$ cat src/rtl/matrix_pkg.sv
// Shared definitions for the HUB75 panel driver slice.
// Holds the default panel geometry, the row-scanner FSM state
// encoding and the packed {R,G,B} pixel type.
package matrix_pkg;

   localparam int unsigned COLS     = 32;
   localparam int unsigned COL_BITS = 5;
   localparam int unsigned ROW_BITS = 4;

   typedef enum logic [2:0] {
      IDLE,
      SHIFT_SET,
      SHIFT_CLK,
      BLANK,
      LATCH,
      UNLATCH,
      DISPLAY
   } state_t;

   typedef struct packed {
      logic r;
      logic g;
      logic b;
   } pixel_t;

endpackage

$ cat src/rtl/hub75_row_scanner.sv
// HUB75 row scanner for a 32x32, 1/16-scan panel.
// For each row pair, it fetches pixels from a registered frame buffer and
// shifts them into the panel. It then blanks, latches, selects the row and
// keeps it lit for DISP_STEPS steps. All activity advances only on `step`.
// Ports:
//   clk_fast, rst        - system clock, synchronous active-high reset
//   step                 - single-cycle advance pulse (prescaler output)
//   enable               - scanning runs while high
//   rd_row, rd_col       - frame buffer address (combinational from regs)
//   rd_data_top/bot      - {R,G,B} read data, valid 1 clk_fast after address
//   rgb_top, rgb_bot     - panel R1G1B1 / R2G2B2
//   sclk, lat, oe_n      - panel shift clock, latch, output enable (low)
//   row_addr             - panel A..D row select
//   frame_done           - one-cycle pulse after the last row pair is shown
module hub75_row_scanner #(
   parameter int unsigned COLS       = matrix_pkg::COLS,
   parameter int unsigned COL_BITS   = matrix_pkg::COL_BITS,
   parameter int unsigned ROW_BITS   = matrix_pkg::ROW_BITS,
   parameter int unsigned DISP_STEPS = 64
) (
   input  logic                clk_fast,
   input  logic                rst,
   input  logic                step,
   input  logic                enable,
   output logic [ROW_BITS-1:0] rd_row,
   output logic [COL_BITS-1:0] rd_col,
   input  logic [2:0]          rd_data_top,
   input  logic [2:0]          rd_data_bot,
   output logic [2:0]          rgb_top,
   output logic [2:0]          rgb_bot,
   output logic                sclk,
   output logic                lat,
   output logic                oe_n,
   output logic [ROW_BITS-1:0] row_addr,
   output logic                frame_done
);

   import matrix_pkg::state_t, matrix_pkg::pixel_t,
          matrix_pkg::IDLE, matrix_pkg::SHIFT_SET, matrix_pkg::SHIFT_CLK,
          matrix_pkg::BLANK, matrix_pkg::LATCH, matrix_pkg::UNLATCH,
          matrix_pkg::DISPLAY;

   localparam logic [COL_BITS-1:0] COL_LAST  = COL_BITS'(COLS - 1);
   localparam logic [15:0]         DISP_LAST = 16'(DISP_STEPS - 1);

   state_t              state, state_d;
   logic [COL_BITS-1:0] col, col_d;
   logic [ROW_BITS-1:0] shift_row, shift_row_d;
   logic [15:0]         disp_cnt, disp_cnt_d;
   pixel_t              top_q, top_d, bot_q, bot_d;
   logic                sclk_d, lat_d, oe_n_d, frame_done_d;
   logic [ROW_BITS-1:0] row_addr_d;

   assign rd_row  = shift_row;
   assign rd_col  = col;
   assign rgb_top = top_q;
   assign rgb_bot = bot_q;

   // State and output registers
   always_ff @(posedge clk_fast) begin
      if (rst) begin
         state      <= IDLE;
         col        <= '0;
         shift_row  <= '0;
         disp_cnt   <= '0;
         top_q      <= '0;
         bot_q      <= '0;
         sclk       <= 1'b0;
         lat        <= 1'b0;
         oe_n       <= 1'b1;
         row_addr   <= '0;
         frame_done <= 1'b0;
      end else begin
         state      <= state_d;
         col        <= col_d;
         shift_row  <= shift_row_d;
         disp_cnt   <= disp_cnt_d;
         top_q      <= top_d;
         bot_q      <= bot_d;
         sclk       <= sclk_d;
         lat        <= lat_d;
         oe_n       <= oe_n_d;
         row_addr   <= row_addr_d;
         frame_done <= frame_done_d;
      end
   end

   // Next state
   always_comb begin
      state_d = state;
      if (step) begin
         unique case (state)
            IDLE:      if (enable) state_d = SHIFT_SET;
            SHIFT_SET: state_d = SHIFT_CLK;
            SHIFT_CLK: state_d = (col == COL_LAST) ? BLANK : SHIFT_SET;
            BLANK:     state_d = LATCH;
            LATCH:     state_d = UNLATCH;
            UNLATCH:   state_d = DISPLAY;
            DISPLAY:   if (disp_cnt == DISP_LAST)
                          state_d = enable ? SHIFT_SET : IDLE;
            default:   state_d = IDLE;
         endcase
      end
   end

   // Datapath and panel outputs; frame_done defaults low so it self-clears
   always_comb begin
      col_d        = col;
      shift_row_d  = shift_row;
      disp_cnt_d   = disp_cnt;
      top_d        = top_q;
      bot_d        = bot_q;
      sclk_d       = sclk;
      lat_d        = lat;
      oe_n_d       = oe_n;
      row_addr_d   = row_addr;
      frame_done_d = 1'b0;
      if (step) begin
         unique case (state)
            IDLE: begin
               oe_n_d = 1'b1;
               sclk_d = 1'b0;
               lat_d  = 1'b0;
               if (enable) col_d = '0;
            end
            SHIFT_SET: begin
               top_d  = pixel_t'(rd_data_top);
               bot_d  = pixel_t'(rd_data_bot);
               sclk_d = 1'b0;
            end
            SHIFT_CLK: begin
               sclk_d = 1'b1;
               if (col != COL_LAST) col_d = col + 1'b1;
            end
            BLANK: begin
               sclk_d = 1'b0;
               oe_n_d = 1'b1;
               col_d  = '0;
            end
            LATCH: begin
               lat_d      = 1'b1;
               row_addr_d = shift_row;
            end
            UNLATCH: begin
               lat_d      = 1'b0;
               oe_n_d     = 1'b0;
               disp_cnt_d = '0;
            end
            DISPLAY: begin
               disp_cnt_d = disp_cnt + 1'b1;
               if (disp_cnt == DISP_LAST) begin
                  oe_n_d       = 1'b1;
                  shift_row_d  = shift_row + 1'b1;
                  frame_done_d = &shift_row;
               end
            end
            default: ;
         endcase
      end
   end

endmodule

$ cat config.mk
export PLATFORM = asap7
export DESIGN_NAME = hub75_row_scanner
export DESIGN_NICKNAME = d
export VERILOG_FILES = /design/src/rtl/matrix_pkg.sv /design/src/rtl/hub75_row_scanner.sv
export SDC_FILE = /design/constraint.sdc
export NUM_CORES = 1
export LEC_CHECK = 0
export BUFFER_PORTS_ARGS = -buffer_cell BUFx2_ASAP7_75t_R
export CAP_MARGIN = 20
export CORE_MARGIN = 2.5
export CORE_UTILIZATION = 40
export CORNER = TC
export DETAILED_ROUTE_END_ITERATION = 8
export PLACE_DENSITY = 0.65
export SYNTH_ARGS = -nofsm -noshare
export SYNTH_HDL_FRONTEND = slang
export SYNTH_SLANG_ARGS = --single-unit
$ cat constraint.sdc
# times in ps, capacitances in fF
create_clock -name clk_fast -period 580 [get_ports clk_fast]
set_input_delay 174 -clock clk_fast [delete_from_list [all_inputs] [get_ports clk_fast]]
set_output_delay 174 -clock clk_fast [all_outputs]
set_load 2 [all_outputs]
$ cat asap7_excerpts/config.mk
# Excerpt of asap7/config.mk
# The design's config.mk overrides what is set with ?=.
export DONT_USE_CELLS          = *x1p*_ASAP7* *xp*_ASAP7*
export DONT_USE_CELLS          += SDF* ICG*
export IO_PLACER_H             ?= M4
export IO_PLACER_V             ?= M5
export PLACE_DENSITY ?= 0.60
export MIN_ROUTING_LAYER       ?= M2
export MIN_CLK_ROUTING_LAYER   ?= M4
export MAX_ROUTING_LAYER       ?= M7
$ cat asap7_excerpts/tech.lef
# Excerpt of asap7/lef/asap7_tech_1x_201209.lef
LAYER M2
  TYPE ROUTING ;
  DIRECTION HORIZONTAL ;
  WIDTH 0.018 ;
  PITCH 0.045 0.036 ;
END M2
LAYER M3
  TYPE ROUTING ;
  DIRECTION VERTICAL ;
  PITCH 0.036 ;
  WIDTH 0.018 ;
END M3
LAYER M4
  TYPE ROUTING ;
  DIRECTION HORIZONTAL ;
  PITCH 0.048 ;
  WIDTH 0.024 ;
END M4
LAYER M5
  TYPE ROUTING ;
  DIRECTION VERTICAL ;
  PITCH 0.048 ;
  WIDTH 0.024 ;
END M5
LAYER M6
  TYPE ROUTING ;
  DIRECTION HORIZONTAL ;
  PITCH 0.064 ;
  WIDTH 0.032 ;
END M6
LAYER M7
  TYPE ROUTING ;
  DIRECTION VERTICAL ;
  PITCH 0.064 ;
  WIDTH 0.032 ;
  TYPE ROUTING ;
  DIRECTION VERTICAL ;
END M7
# Excerpt of asap7/lef/asap7sc7p5t_28_R_1x_220121a.lef
SITE asap7sc7p5t
  CLASS CORE ;
  SIZE 0.054 BY 0.270 ;
END asap7sc7p5t
$ cat asap7_excerpts/setRC.tcl
# Excerpt of asap7/setRC.tcl
# kohm/um and fF/um, for estimates until the routed wires are extracted.
set_layer_rc -layer M2 -resistance 4.62311E-02 -capacitance 1.84542E-01
set_layer_rc -layer M3 -resistance 3.63251E-02 -capacitance 1.53955E-01
set_layer_rc -layer M4 -resistance 2.03083E-02 -capacitance 1.89434E-01
set_layer_rc -layer M5 -resistance 1.93005E-02 -capacitance 1.71593E-01
set_layer_rc -layer M6 -resistance 1.18619E-02 -capacitance 1.76146E-01
set_layer_rc -layer M7 -resistance 1.25311E-02 -capacitance 1.47030E-01
set_wire_rc -signal -resistance 3.23151E-02 -capacitance 1.73323E-01
set_wire_rc -clock -resistance 5.13971E-02 -capacitance 1.44549E-01
$ cat asap7_excerpts/cells.lib
/* Excerpt of the cell library that the flow read, with its values unchanged. It holds, for a
   selection of cell families, the type with the most total area after synthesis (run 1). Some cells
   of the worst setup path after layout (run 1) are included. Delay tables are given for some arcs
   of that path. Further tables are examples, with their first few index points only. All files have
   the units and conditions of the first. Everything else is left out. */
/* asap7/lib/NLDM/asap7sc7p5t_INVBUF_RVT_TT_nldm_220122.lib.gz */
library (asap7sc7p5t_INVBUF_RVT_TT_nldm_211120) {
  delay_model : table_lookup;
  capacitive_load_unit (1,ff);
  leakage_power_unit : "1pW";
  time_unit : "1ps";
  voltage_unit : "1V";
  input_threshold_pct_fall : 50;
  input_threshold_pct_rise : 50;
  nom_temperature : 25;
  nom_voltage : 0.7;
  output_threshold_pct_fall : 50;
  output_threshold_pct_rise : 50;
  slew_lower_threshold_pct_fall : 10;
  slew_lower_threshold_pct_rise : 10;
  slew_upper_threshold_pct_fall : 90;
  slew_upper_threshold_pct_rise : 90;
  operating_conditions (PVT_0P7V_25C) {
    process : 1;
    temperature : 25;
    voltage : 0.7;
  }
  lu_table_template (delay_template_7x7_x1) {
    variable_1 : input_net_transition;
    variable_2 : total_output_net_capacitance;
  }
  cell (INVx1_ASAP7_75t_R) {
    area : 0.04374;
    leakage_power () {
      value : 51.1588;
    }
    pin (Y) {
      direction : output;
      function : "!A";
      timing () {
        related_pin : "A";
        timing_sense : negative_unate;
        timing_type : combinational;
        cell_rise (delay_template_7x7_x1) {
          index_1 ("5, 10, 20, 40, 80, 160, 320");
          index_2 ("0.72, 1.44, 2.88, 5.76, 11.52, 23.04, 46.08");
          values ( \
            "6.90715, 9.84125, 15.5755, 26.9756, 49.6911, 95.0852, 185.841", \
            "8.69936, 11.6159, 17.3129, 28.738, 51.4415, 96.774, 187.526", \
            "11.5932, 15.2686, 21.1646, 32.4575, 55.0418, 100.506, 191.151", \
            "15.6899, 20.6986, 28.2361, 39.9619, 62.513, 107.798, 198.791", \
            "21.0838, 28.1233, 38.7407, 54.3196, 77.9532, 123.03, 213.516", \
            "28.5652, 38.3047, 53.061, 74.7708, 106.1, 154.007, 243.749", \
            "38.8422, 52.0426, 72.259, 102.852, 146.785, 210.057, 305.864" \
          );
        }
      }
    }
    pin (A) {
      direction : input;
      capacitance : 0.619928;
    }
  }
}
/* asap7/lib/NLDM/asap7sc7p5t_OA_RVT_TT_nldm_211120.lib.gz */
library (asap7sc7p5t_OA_RVT_TT_nldm_211120) {
  lu_table_template (delay_template_7x7_x1) {
    variable_1 : input_net_transition;
    variable_2 : total_output_net_capacitance;
  }
  cell (OA211x2_ASAP7_75t_R) {
    area : 0.11664;
    leakage_power () {
      value : 158.446;
    }
    pin (Y) {
      direction : output;
      function : "(A1 * B * C) + (A2 * B * C)";
    }
    pin (A1) {
      direction : input;
      capacitance : 0.488092;
    }
    pin (A2) {
      direction : input;
      capacitance : 0.516908;
    }
    pin (B) {
      direction : input;
      capacitance : 0.393812;
    }
    pin (C) {
      direction : input;
      capacitance : 0.404454;
    }
  }
  cell (OA21x2_ASAP7_75t_R) {
    area : 0.10206;
    pin (Y) {
      direction : output;
      function : "(A1 * B) + (A2 * B)";
      timing () {
        related_pin : "A2";
        timing_sense : positive_unate;
        timing_type : combinational;
        cell_rise (delay_template_7x7_x1) {
          index_1 ("5, 10, 20, 40, 80, 160, 320");
          index_2 ("1.44, 2.88, 5.76, 11.52, 23.04, 46.08, 92.16");
          values ( \
            "20.4887, 24.1613, 30.5242, 42.2934, 65.2524, 110.895, 202.052", \
            "21.9589, 25.6327, 31.9927, 43.7654, 66.7226, 112.372, 203.535", \
            "25.0815, 28.7889, 35.1427, 46.9353, 69.8954, 115.543, 206.698", \
            "30.4579, 34.2161, 40.6171, 52.3912, 75.3931, 120.895, 212.078", \
            "37.5219, 41.3087, 47.7612, 59.6693, 82.7728, 128.479, 219.645", \
            "46.9983, 50.9958, 57.5729, 69.4294, 92.5003, 138.457, 229.699", \
            "59.203, 63.6629, 70.8794, 82.654, 105.725, 151.373, 243.092" \
          );
        }
      }
    }
    pin (A1) {
      direction : input;
      capacitance : 0.554684;
    }
    pin (A2) {
      direction : input;
      capacitance : 0.584891;
    }
    pin (B) {
      direction : input;
      capacitance : 0.572654;
    }
  }
}
/* asap7/lib/NLDM/asap7sc7p5t_SEQ_RVT_TT_nldm_220123.lib */
library (asap7sc7p5t_SEQ_RVT_TT_nldm_220123) {
  power_lut_template (passive_power_template_7x1) {
    variable_1 : input_transition_time;
  }
  cell (DFFHQNx1_ASAP7_75t_R) {
    area : 0.2916;
    leakage_power () {
      value : 229.737;
    }
    pin (QN) {
      direction : output;
      function : "IQN";
    }
    pin (CLK) {
      direction : input;
      capacitance : 0.474736;
      internal_power () {
        when : "(!D * !QN)";
        fall_power (passive_power_template_7x1) {
          index_1 ("5, 10, 20");
          values ( \
            "0.573837, 0.570405, 0.564506" \
          );
        }
      }
    }
    pin (D) {
      direction : input;
      capacitance : 0.558822;
    }
    ff (IQN,IQNN) {
      clocked_on : "CLK";
      next_state : "!D";
    }
  }
}
/* asap7/lib/NLDM/asap7sc7p5t_SIMPLE_RVT_TT_nldm_211120.lib.gz */
library (asap7sc7p5t_SIMPLE_RVT_TT_nldm_211120) {
  cell (NAND2x1_ASAP7_75t_R) {
    area : 0.08748;
    leakage_power () {
      value : 91.2355;
    }
    pin (Y) {
      direction : output;
      function : "(!A) + (!B)";
    }
    pin (A) {
      direction : input;
      capacitance : 0.990183;
    }
    pin (B) {
      direction : input;
      capacitance : 0.990331;
    }
  }
}
# Word-level counts from Yosys, hierarchy flattened

Cells that the tools add are included.

Word-level logic and storage cells: 66
Input port bits: 10
Output and inout port bits: 23
Flip-flop bits (word level): 42

Add/subtract/negate cells: 3
Bitwise operators: 3
Reduce and logical (&&, ||, !) cells: 20
Multiplexer cells: 13
Equality and inequality tests: 12

Operator list:

| cell                                                  | count |
|---|---|
| one-hot mux 16 bit (2 select lines)                   | 1 |
| one-hot mux 3 bit (7 select lines)                    | 1 |
| adder 16 x 1 -> 16 bit (second input constant)        | 1 |
| equality test 16 x 6 -> 1 bit (second input constant) | 1 |
| one-hot mux 5 bit (3 select lines)                    | 1 |
| 2-to-1 mux 5 bit                                      | 2 |
| AND reduction 2 bit                                   | 5 |
| equality test 3 bit (second input constant)           | 3 |
| AND reduction 3 bit                                   | 3 |
| AND reduction 4 bit                                   | 2 |
| equality test 3 x 2 -> 1 bit (second input constant)  | 2 |
| 2-to-1 mux 3 bit                                      | 2 |
| inequality test 2 bit (second input constant)         | 3 |
| nonzero test 2 bit                                    | 3 |
| nonzero test 3 bit                                    | 2 |
| adder 5 x 1 -> 5 bit (second input constant)          | 1 |
| equality test 5 bit (second input constant)           | 1 |
| inequality test 5 bit (second input constant)         | 1 |
| adder 4 x 1 -> 4 bit (second input constant)          | 1 |
| one-hot mux 1 bit (2 select lines)                    | 2 |
| OR reduction 2 bit                                    | 2 |
| OR reduction 4 bit                                    | 1 |
| equality test 3 x 1 -> 1 bit (second input constant)  | 1 |
| zero test 3 bit                                       | 1 |
| 5 further kinds                                       | 8 |

# Depth between registers and ports, before layout

Gate-level depths: netlist (run 1).

Depth in word-level cells: 4
Gate-level depth with buffers: 6
Depth with buffers taken out: 5

# Worst setup path after synthesis (run 1)

OpenSTA, ideal clock, no wires.

Kind: input -> register
Start point: input step
End point: register disp_cnt[15]
Data arrival time: 339.3 ps
Library setup time: 21.5 ps
Data required time: 558.5 ps
Path slack: 219.1 ps
Cell stages on the path: 6
Buffers on the path: 1
Cells stage by stage: INVx1 > OR4x1 > BUFx2 > OR3x1 > OR3x1 > AOI21x1

Cells in the longest elaborated chain, start to end: 1

RTL lines:

| item                                 | line                    | text |
|---|---|---|
| start, declared                      | hub75_row_scanner.sv:23 | `input logic step,` |
| AND reduction 2 bit (no source line) | n/a                     |  |
| end signal, assigned                 | hub75_row_scanner.sv:77 | `disp_cnt <= disp_cnt_d;` |
| end, declared                        | hub75_row_scanner.sv:49 | `logic [15:0] disp_cnt, disp_cnt_d;` |

No other way between the ends.
A chain may end at the register's enable or synchronous reset.

# Final worst setup path (run 1)

Start point: register state[1]
End point: register shift_row[3], in the netlist rd_row[3]

Cells in the longest elaborated chain, start to end: 2

RTL lines:

| item                                 | line                     | text |
|---|---|---|
| start, declared                      | hub75_row_scanner.sv:46  | `state_t state, state_d;` |
| start signal, assigned               | hub75_row_scanner.sv:74  | `state <= state_d;` |
| equality test 3 bit                  | hub75_row_scanner.sv:119 | `unique case (state)` |
| AND reduction 3 bit (no source line) | n/a                      |  |
| end signal, assigned                 | hub75_row_scanner.sv:76  | `shift_row <= shift_row_d;` |
| end, declared                        | hub75_row_scanner.sv:48  | `logic [ROW_BITS-1:0] shift_row, shift_row_d;` |

No other way between the ends.

# Use of the excerpt's cells after synthesis (run 1)

Cells by type:

| library cell                  | count | area (µm²) |
|---|---|---|
| DFFHQNx1                      | 42    | 12.247 |
| OA211x2                       | 17    | 1.983 |
| NAND2x1                       | 22    | 1.925 |
| INVx1                         | 41    | 1.793 |
| OA21x2                        | 11    | 1.123 |
| types not in the excerpt (22) | 130   | 13.180 |
| all cells                     | 263   | 32.251 |

# Cell delays on the worst setup path of the routed design (run 1)

Extracted parasitics: loads include the wires, and delays are computed at the effective capacitance, not at the whole load.

Kind: register -> register
Launch clock arrival: 54.9 ps

Arcs:

| library cell | timing arc | edges        | wire delay to the input (ps) | slew at the input (ps) | load (fF) | arc delay (ps) |
|---|---|---|---|---|---|---|
| DFFHQNx1     | CLK -> QN  | rise -> fall | 0.0                          | 40.9                   | 10.64     | 98.9 |
| INVx1        | A -> Y     | fall -> rise | 1.2                          | 89.6                   | 3.56      | 44.2 |
| AND4x1       | C -> Y     | rise -> rise | 0.2                          | 53.3                   | 13.36     | 89.5 |
| AND5x1       | C -> Y     | rise -> rise | 1.8                          | 130.2                  | 3.53      | 68.2 |
| AND3x1       | C -> Y     | rise -> rise | 0.5                          | 42.4                   | 0.70      | 29.1 |
| OA21x2       | A2 -> Y    | rise -> rise | 0.1                          | 13.2                   | 0.60      | 20.8 |

Data arrival time: 409.5 ps
Data required time: 623.6 ps
Path slack: 214.1 ps

==> results of run 1 <==
-- routing by layer --
layer  vias up  share of wire [%]  routed length, um  track usage, %
M5           0                3.8                 23            1.24
M6           0                  0                  0               0
M4          23                6.6                 40            1.28
M7           -                  0                  0               0
M1         957                  -                  -               -
M2        1198                 47                284            9.28
M3         106                 42                254            6.52
-- sequential cells by signal, summed over array words and instances, names as in the netlist, 3 cells and up --
| signal | cells |
|---|---|
| disp_cnt | 16 |
| rd_row | 4 |
| rd_col | 5 |
| state | 3 |
| rgb_bot | 3 |
| row_addr | 4 |
| rgb_top | 3 |
-- cell families after synthesis --
kind of cell           count (synthesis)
AO/OA/AOI/OAI                         69
XOR/XNOR                               6
buffers and inverters                 54
AND/OR/NAND/NOR                       92
flip-flops                            42
-- power by group --
part / internal (mW) / switching, mW / total [mW] / leakage, nW
registers: 0.0865 / 0.00168 / 0.0882 / 9.21
logic: 0.00564 / 0.00692 / 0.0126 / 23.6
clock network: 0.0362 / 0.0288 / 0.0650 / 1.50
-- area by class of cell --
class	instances	area (um2)
multi-input cells	167	17.2
flip-flops and latches	42	12.2
clock buffers	8	1.12
repair buffers	32	2.33
inverters	41	1.79
fillers	395	40.4
well taps	64	1.87
-- layout by cell type (no fill, tap or decap), types with 6 or more instances in the layout --
cell / count
OR2x2: 6
AND2x2: 9
OA21x2: 11
DFFHQNx1: 42
AOI21x1: 11
BUFx2: 37
OR3x1: 13
AO21x1: 17
OAI21x1: 7
AND4x1: 8
OR4x1: 8
INVx1: 41
OA211x2: 17
NAND2x1: 22
NOR2x1: 11
-- per-stage QoR --
stage | util (%) | worst slack (ps) | cells | hold slack (ps) | total power [mW]
3_5_place_dp | 46.0 | 158 | 346 | 65.4 | 0.105
5_1_grt | 47.5 | 196 | 354 | 67.9 | 0.170
6_report | 47.5 | 214 | 354 | 63.2 | 0.166
3_3_place_gp | 46.0 | 159 | 346 | 65.4 | 0.105
4_1_cts | 47.5 | 215 | 354 | 63.9 | 0.167
2_1_floorplan | - | 219 | 263 | 63.6 | 0.102
-- tightest hold or removal path, cell delays in order (launching register included) --
cell	delay [ps]
DFFHQNx1	58
NAND2x1	10
AND3x1	15
-- worst max path at each step --
stage	end	slack, ps	cells after the start
final	rd_row[3]	214	5
after global routing	rd_row[3]	196	5
after CTS	rd_row[2]	215	5
after detailed placement	rd_row[2]	158	5
after global placement	rd_row[2]	159	5
after floorplan	disp_cnt[15]	219	6
==> impl_metrics.tcl, run 1 <==
set metrics [dict create \
    run_status "finished clean" \
    ioPinCount 33 \
    port_buffers 32 \
    setup_tns_ps 0 \
    avgSynthCellArea_um2 0.123 \
    postCtsSetupBuffers 0 \
    synth_simple_gate_area_share_pct 26.9 \
    ctsResizeCount 0 \
    synth_compound_area_share_pct 23.4 \
    crit_chain "INVx1 > AND4x1 > AND5x1 > AND3x1 > OA21x2" \
    ys_async_sr_fraction_pct 0 \
    grt_remaining_overflow 0 \
    rsz0062_at_grt "false" \
    cts_tree "built" \
    htreeDepth 2 \
    clk_pin_slew_ps 41 \
    maxCapViolCount 0 \
    cts_hold_buffers 0 \
    reg2reg_depth 5 \
    grt_max_degree 29 \
    path_buf_inv 1 \
    finalInstanceArea_um2 36.5 \
    grt_pass1_vias 2051 \
    yosysMostFrequentCell "DFFHQNx1" \
    ys_top_cells_by_count "42 x DFFHQNx1, 41 x INVx1, 22 x NAND2x1, 17 x AO21x1, 17 x OA211x2" \
    synth_top_cell_by_area "DFFHQNx1" \
    rows 32 \
    worstMarginPinSlew_ps 172 \
    cts_made_buffers 5 \
    drive_gt1_share_pct 30.7 \
    critical_path.top_delay_family "simple AND/OR/NAND/NOR gates" \
    vias 2284 \
    critPathMaxFanout 14 \
    worstSetupEndpointType "flip-flop" \
    die_w_um 14.0 \
    synth_area_um2 32.3 \
    cp-startpoint "state[1]" \
    initialDrtViolationCount 33 \
    start_util_pct 41.9 \
    vias_per_cell 6.45 \
    hold_path.class "flip-flop to flip-flop" \
    antenna_left 0 \
    maxSlewViolCount 0 \
    hold_violations 0 \
    areaGrowthSynthToFinish_pct 13.3 \
    fmax_mhz 2730 \
    drt_drc_violations_left 0 \
    die_y_um 14.0 \
    ys_seq_area_share_pct 38.0 \
    required_ps 624 \
    whs_endpoint "sclk" \
    placed_cell_area_um2 35.4 \
    synth_comb_area_leader "simple AND/OR/NAND/NOR gates" \
    die_area_um2 195 \
    period_needed_ps 366 \
    hp-start "sclk" \
    insertion_delay_ps 55 \
    wire_per_inst_um 1.70 \
    dp_hpwl_um 449 \
    slowest_delay_ps 99 \
    layout_worst_path_cycle_share_pct 63.1 \
    peakVddDrop_mv 1.32 \
    synth_top_flop_cell "DFFHQNx1" \
    synth.top_cell.area_share_pct 38.0 \
    power_density_nw_per_um2 4540 \
    grt_util_all_layers_pct 3.76 \
    hold_depth 2 \
    worstSetupStartpointType "flip-flop" \
    r2r_slack_ps 214 \
    synth_cells 263 \
    synth-seq-cells 42 \
    grt_pass1_wl_um 982 \
    cts_buffer_depth 2 \
    cts_root_buffer "BUFx2" \
    synthAdderAreaFrac_pct 0 \
    r2r_start "state[1]" \
    critPathKind "flip-flop to flip-flop" \
    p_leak_nw 34.3 \
    synth.yosys.warnings 1 \
    core_um2 77.0 \
    syn_nets 273 \
    r2r_end "rd_row[3]" \
    clock_sinks 42 \
    skew_ps 5.85 \
    first_pass_iters 2 \
    arrival_ps 409 \
    routed_wl_um 602 \
    netlist-cell-type-count 27 \
    insertedDiodeCount 0 \
    slew-limit-headroom_pct 46.2 \
    crit_slowest_cell "DFFHQNx1" \
    gp_congestion 0.526 \
    synth.area.top_cells "DFFHQNx1 38%, OA211x2 6.1%, NAND2x1 6.0%" \
    synth_xor_area_share_pct 2.98 \
    finalSetupViolations 0 \
    fin_nets 299 \
]
No activity file was read; power rests on OpenSTA's default activity.
==> inputs of run 2 (changes only) <==
Settings changed: ABC_AREA from default to 1, PLACE_DENSITY 0.65 to 0.66.
Clock period 580 ps to 310 ps, I/O delays scaled along.
==> impl_metrics.tcl, run 2 <==
set metrics [dict create \
    ioPinCount 33 \
    port_buffers 32 \
    routed_wl_um 671 \
    drive_gt1_share_pct 35.2 \
    slowest_delay_ps 97 \
    utilization_pct 46.5 \
    ctsResizeCount 0 \
    grt_pass1_vias 2343 \
    syn_nets 322 \
    areaGrowthSynthToFinish_pct 12.4 \
    layout_worst_path_cycle_share_pct 89.5 \
    synth_cells 312 \
    rows 35 \
    wire_per_inst_um 1.61 \
    skew_ps 6.21 \
    fmax_mhz 3600 \
    core_um2 90.8 \
    ys_async_sr_fraction_pct 0 \
    clk_pin_slew_ps 45 \
    grt_max_degree 20 \
    yosysMostFrequentCell "INVx1" \
    critPathKind "flip-flop to flip-flop" \
    worstMarginPinSlew_ps 103 \
    netlist-cell-type-count 36 \
    maxSlewViolCount 0 \
    rsz0062_at_grt "false" \
    comb_power_share_pct 13.1 \
    synth_top_flop_cell "DFFHQNx1" \
    p_seq_share_pct 56.1 \
    drt_drc_violations_left 0 \
    synth.area.top_cells "DFFHQNx1 33%, NAND2x1 9.3%, NOR2x1 7.0%" \
    vias_per_cell 6.03 \
    initialDrtViolationCount 25 \
    die_y_um 14.7 \
    maxCapViolCount 0 \
    period_needed_ps 277 \
    cts_made_buffers 5 \
    critPathMaxFanout 7 \
    grt_pass1_wl_mm 1.10 \
    finalInstanceArea_um2 42.3 \
    fin_nets 356 \
    synth_top_cell_by_area "DFFHQNx1" \
    insertion_delay_ps 58 \
    mostFrequentLayoutCell "INVx1" \
    finalSetupViolations 0 \
    insertedDiodeCount 0 \
    crit_top_cell "NAND2x2" \
    crit_chain "INVx5 > NAND2x2 > NOR2x2 > NAND3x2 > NAND2x2 > INVx4 > NAND2x1 > AOI21x1" \
    clock_power_share_pct 30.8 \
    cts_tree "built" \
    first_pass_iters 2 \
    htreeDepth 2 \
    clock_sinks 42 \
    switchingPower_uw 86.3 \
    synth_area_um2 37.6 \
    required_ps 351 \
    grt_remaining_overflow 0 \
    dp_hpwl_um 539 \
    swShare_pct 28.8 \
    arrival_ps 319 \
    gp_congestion 0.535 \
    peakVddDrop_mv 1.88 \
    p_int_uw 214 \
    regMostFlops "disp_cnt" \
    placed_cell_area_um2 41.5 \
    ys_seq_area_share_pct 32.6 \
    synth.top_cell.area_share_pct 32.6 \
    avgSynthCellArea_um2 0.121 \
    largest_reg_flops 16 \
    hold_depth 1 \
    synth-seq-cells 42 \
    power_density_nw_per_um2 7100 \
    grt_util_all_layers_pct 3.86 \
    vias 2513 \
    worstSetupStartpointType "flip-flop" \
    antenna_left 0 \
    reg2reg_depth 8 \
    p_leak_nw 39.3 \
    cts_hold_buffers 0 \
    synth.yosys.warnings 1 \
    hold_violations 0 \
    worstSetupEndpointType "flip-flop" \
    hold_path.class "flip-flop to flip-flop" \
    cts_root_buffer "BUFx2" \
    cts_buffer_depth 2 \
    crit_slowest_cell "DFFHQNx1" \
    ys_top_cells_by_count "43 x INVx1, 42 x DFFHQNx1, 40 x NAND2x1, 30 x NOR2x1" \
    die_area_um2 216 \
    postCtsSetupBuffers 0 \
    run_status "finished clean" \
    start_util_pct 41.4 \
    die_w_um 14.7 \
    slew-limit-headroom_pct 67.9 \
    final_cell_mix "43 x INVx1, 42 x DFFHQNx1, 40 x NAND2x1, 37 x BUFx2, 30 x NOR2x1" \
    setup_tns_ps 0 \
]
run 2: changes by cell type after synthesis, moves of 10 or more:
cell     change
AND2x2      +10
NAND2x1     +18
NOR2x1      +19
NOR2x2      +10
OA211x2     -10
run 2: final cells by class:
class | instances | area (um2)
Clock buffer | 6 | 0.569
Sequential cell | 42 | 12.2
Tap cell | 70 | 2.04
Clock inverter | 2 | 0.190
Inverter | 53 | 2.60
Fill cell | 483 | 48.6
Timing Repair Buffer | 36 | 2.80
Multi-Input combinational cell | 208 | 21.8
run 2: cells by family (layout without fill, tap and decap cells):
kind of cell    Yosys count  in the layout  share of synthesized area, %
flops                    42             42                          32.6
compound gates           76             76                          21.9
simple gates            128            128                          34.4
buf+inv                  62             97                          9.38
xor+xnor                  4              4                          1.74
run 2: worst paths after layout:
| check | from | endpoint | slack, ps |
|---|---|---|---|
| max | state[1] | rd_col[1] | 33 |
| min | rd_col[4] | rd_col[4] | 51 |
| max reg2reg | state[1] | rd_col[1] | 33 |
| min reg2reg | rd_col[4] | rd_col[4] | 51 |
run 2: power groups by stage:
stage	clock, mW	sequential (mW)	combinational [mW]
final	0.0924	0.168	0.0394
after global routing	0.0994	0.169	0.0417
after CTS	0.0946	0.168	0.0400
after detailed placement	0	0.176	0.0398
after global placement	0	0.176	0.0398
after floorplan	0	0.173	0.0359
run 2: worst max-delay path: cells and delay by family, from the launching register on:
family | cells | cell delay [ps]
flops | 1 | 97
compound gates | 1 | 12
simple gates | 5 | 111
buf+inv | 2 | 35
run 2: per-layer routing:
layer  track usage [%]  wire (um)
M2                8.88        301
M5               0.884         15
M7                   0          0
M4                1.16         33
M3                7.72        320
M6                   0          0
run 2: metrics by stage:
step	setup slack [ps]	power [mW]	instances	hold slack, ps
detailed placement	19.0	0.216	409	53.2
CTS	32.1	0.303	417	51.3
global route	20.7	0.310	417	54.4
finish	32.6	0.300	417	50.6
floorplan	57.8	0.209	312	51.4
global placement	21.5	0.216	409	52.8
==> inputs of run 3 (changes only) <==
Settings changed: PLACE_DENSITY 0.66 to 0.64.
Clock period 310 ps to 315 ps, I/O delays scaled along.
==> impl_metrics.tcl, run 3 (synthesized netlist as in run 2, its figures left out) <==
set metrics [dict create \
    run_status "finished clean" \
    rsz0062_at_grt "false" \
    whs_endpoint "sclk" \
    m3RoutedLength_um 321 \
    grt_pass1_wl_mm 1.11 \
    rows 35 \
    cts_root_buffer "BUFx2" \
    first_pass_iters 2 \
    maxSlewViolCount 0 \
    critPathKind "flip-flop to flip-flop" \
    n_fill_cell 470 \
    insertedDiodeCount 0 \
    grt_util_all_layers_pct 3.90 \
    finalSetupViolations 0 \
    r2r_slack_ps 37 \
    port_buffers 32 \
    r2r_end "disp_cnt[11]" \
    htreeDepth 2 \
    insertion_delay_ps 58 \
    dp_cells 408 \
    cts_tree "built" \
    initialDrtViolationCount 48 \
    cts_made_buffers 5 \
    wl_m4_um 30 \
    areaGrowthSynthToFinish_pct 13.1 \
    peakVddDrop_mv 2.87 \
    worstSetupStartpointType "flip-flop" \
    regMostFlops "disp_cnt" \
    worstMarginPinSlew_ps 97.5 \
    drt_drc_violations_left 0 \
    wire_per_inst_um 1.62 \
    vias_per_cell 5.94 \
    slew-limit-headroom_pct 69.5 \
    final_cell_mix "43 x INVx1, 42 x DFFHQNx1, 40 x NAND2x1, 37 x BUFx2, 30 x NOR2x1" \
    hold_depth 1 \
    maxCapViolCount 0 \
    drive_gt1_share_pct 35.0 \
    ctsResizeCount 0 \
    power_density_nw_per_um2 7440 \
    stdcell_count 416 \
    critPathMaxFanout 11 \
    vias 2469 \
    dp_hpwl_um 538 \
    grt_remaining_overflow 0 \
    grt_pass1_vias 2308 \
    start_util_pct 41.4 \
    skew_ps 7.46 \
    antenna_left 0 \
    p_leak_nw 39.2 \
    period_needed_ps 278 \
    die_w_um 14.7 \
    die_area_um2 216 \
    wl_m2_um 302 \
    fmax_mhz 3590 \
    gp_congestion 0.536 \
    hold_path.class "flip-flop to flip-flop" \
    worstSetupEndpointType "flip-flop" \
    fin_nets 355 \
    clk_pin_slew_ps 46 \
    core_um2 90.8 \
    r2r_start "state[1]" \
    mostFrequentLayoutCell "INVx1" \
    reg2reg_depth 7 \
    postCtsSetupBuffers 0 \
    largest_reg_flops 16 \
    setup_tns_ps 0 \
    die_y_um 14.7 \
    ioPinCount 33 \
    clock_sinks 42 \
    layout_worst_path_cycle_share_pct 88.3 \
    grt_max_degree 24 \
    routed_wl_um 672 \
    hold_violations 0 \
    hp-start "sclk" \
    required_ps 372 \
    cts_hold_buffers 0 \
    cts_buffer_depth 2 \
    arrival_ps 335 \
]
==> run 3: cell count changes in the layout (fill, tap and decap cells not counted) <==
cell and delta:
BUFx3 +1, BUFx24 +1, BUFx6f -2, CKINVDCx6p67 +1, INVx6 -1, BUFx10 -1
==> run 3: how the worst max path moves through the flow <==
stage / from / endpoint / slack (ps)
2_1_floorplan: step / rd_row[1] / 61
3_3_place_gp: step / disp_cnt[11] / 22
3_5_place_dp: step / disp_cnt[11] / 21
4_1_cts: rd_row[3] / rd_row[3] / 37
5_1_grt: state[1] / disp_cnt[11] / 29
6_report: state[1] / disp_cnt[11] / 37
==> run 3: power breakdown <==
group	internal [mW]	total [mW]	leakage [nW]	switching (mW)
clock network	0.0520	0.112	1.31	0.0601
logic	0.0157	0.0384	28.7	0.0227
registers	0.161	0.166	9.23	0.00438
total	0.229	0.316	39.2	0.0872
==> run 3: routing by layer <==
layer  global-route usage (%)  vias up  part of all wire [%]
M6                          0        0                     0
M5                      0.884        0                   2.7
M1                          -     1053                     -
M7                          0        -                     0
M3                       7.51       78                    48
M4                       1.02       25                   4.5
M2                       9.44     1313                    45
==> run 3: area by class of cell <==
class	instances	area, um2	share of cell area [%]
Clock inverter	2	0.423	0.994
Tap cell	70	2.04	4.80
Multi-Input combinational cell	208	21.8	51.3
Clock buffer	6	0.802	1.89
Sequential cell	42	12.2	28.8
Inverter	53	2.60	6.10
Timing Repair Buffer	35	2.60	6.10
==> run 3: per-stage QoR <==
stage          total power [mW]  area [um2]  hold slack (ps)  utilization, %  setup slack, ps
4_1_cts                   0.319        42.5             51.9            46.8             36.6
5_1_grt                   0.325        42.5             54.4            46.8             28.6
3_3_place_gp              0.212        41.3             53.2            45.5             21.7
6_report                  0.316        42.5             51.3            46.8             36.7
3_5_place_dp              0.212        41.3             53.5            45.5             20.7
2_1_floorplan             0.206        37.6             51.4               -             61.3
==> run 3: critical path, stage by stage (launching register included) <==
cell and delay [ps]:
DFFHQNx1 98, INVx5 20, NAND2x2 25, NOR2x2 24
BUFx3 33, AND2x2 31, AO21x1 21, AND2x2 19
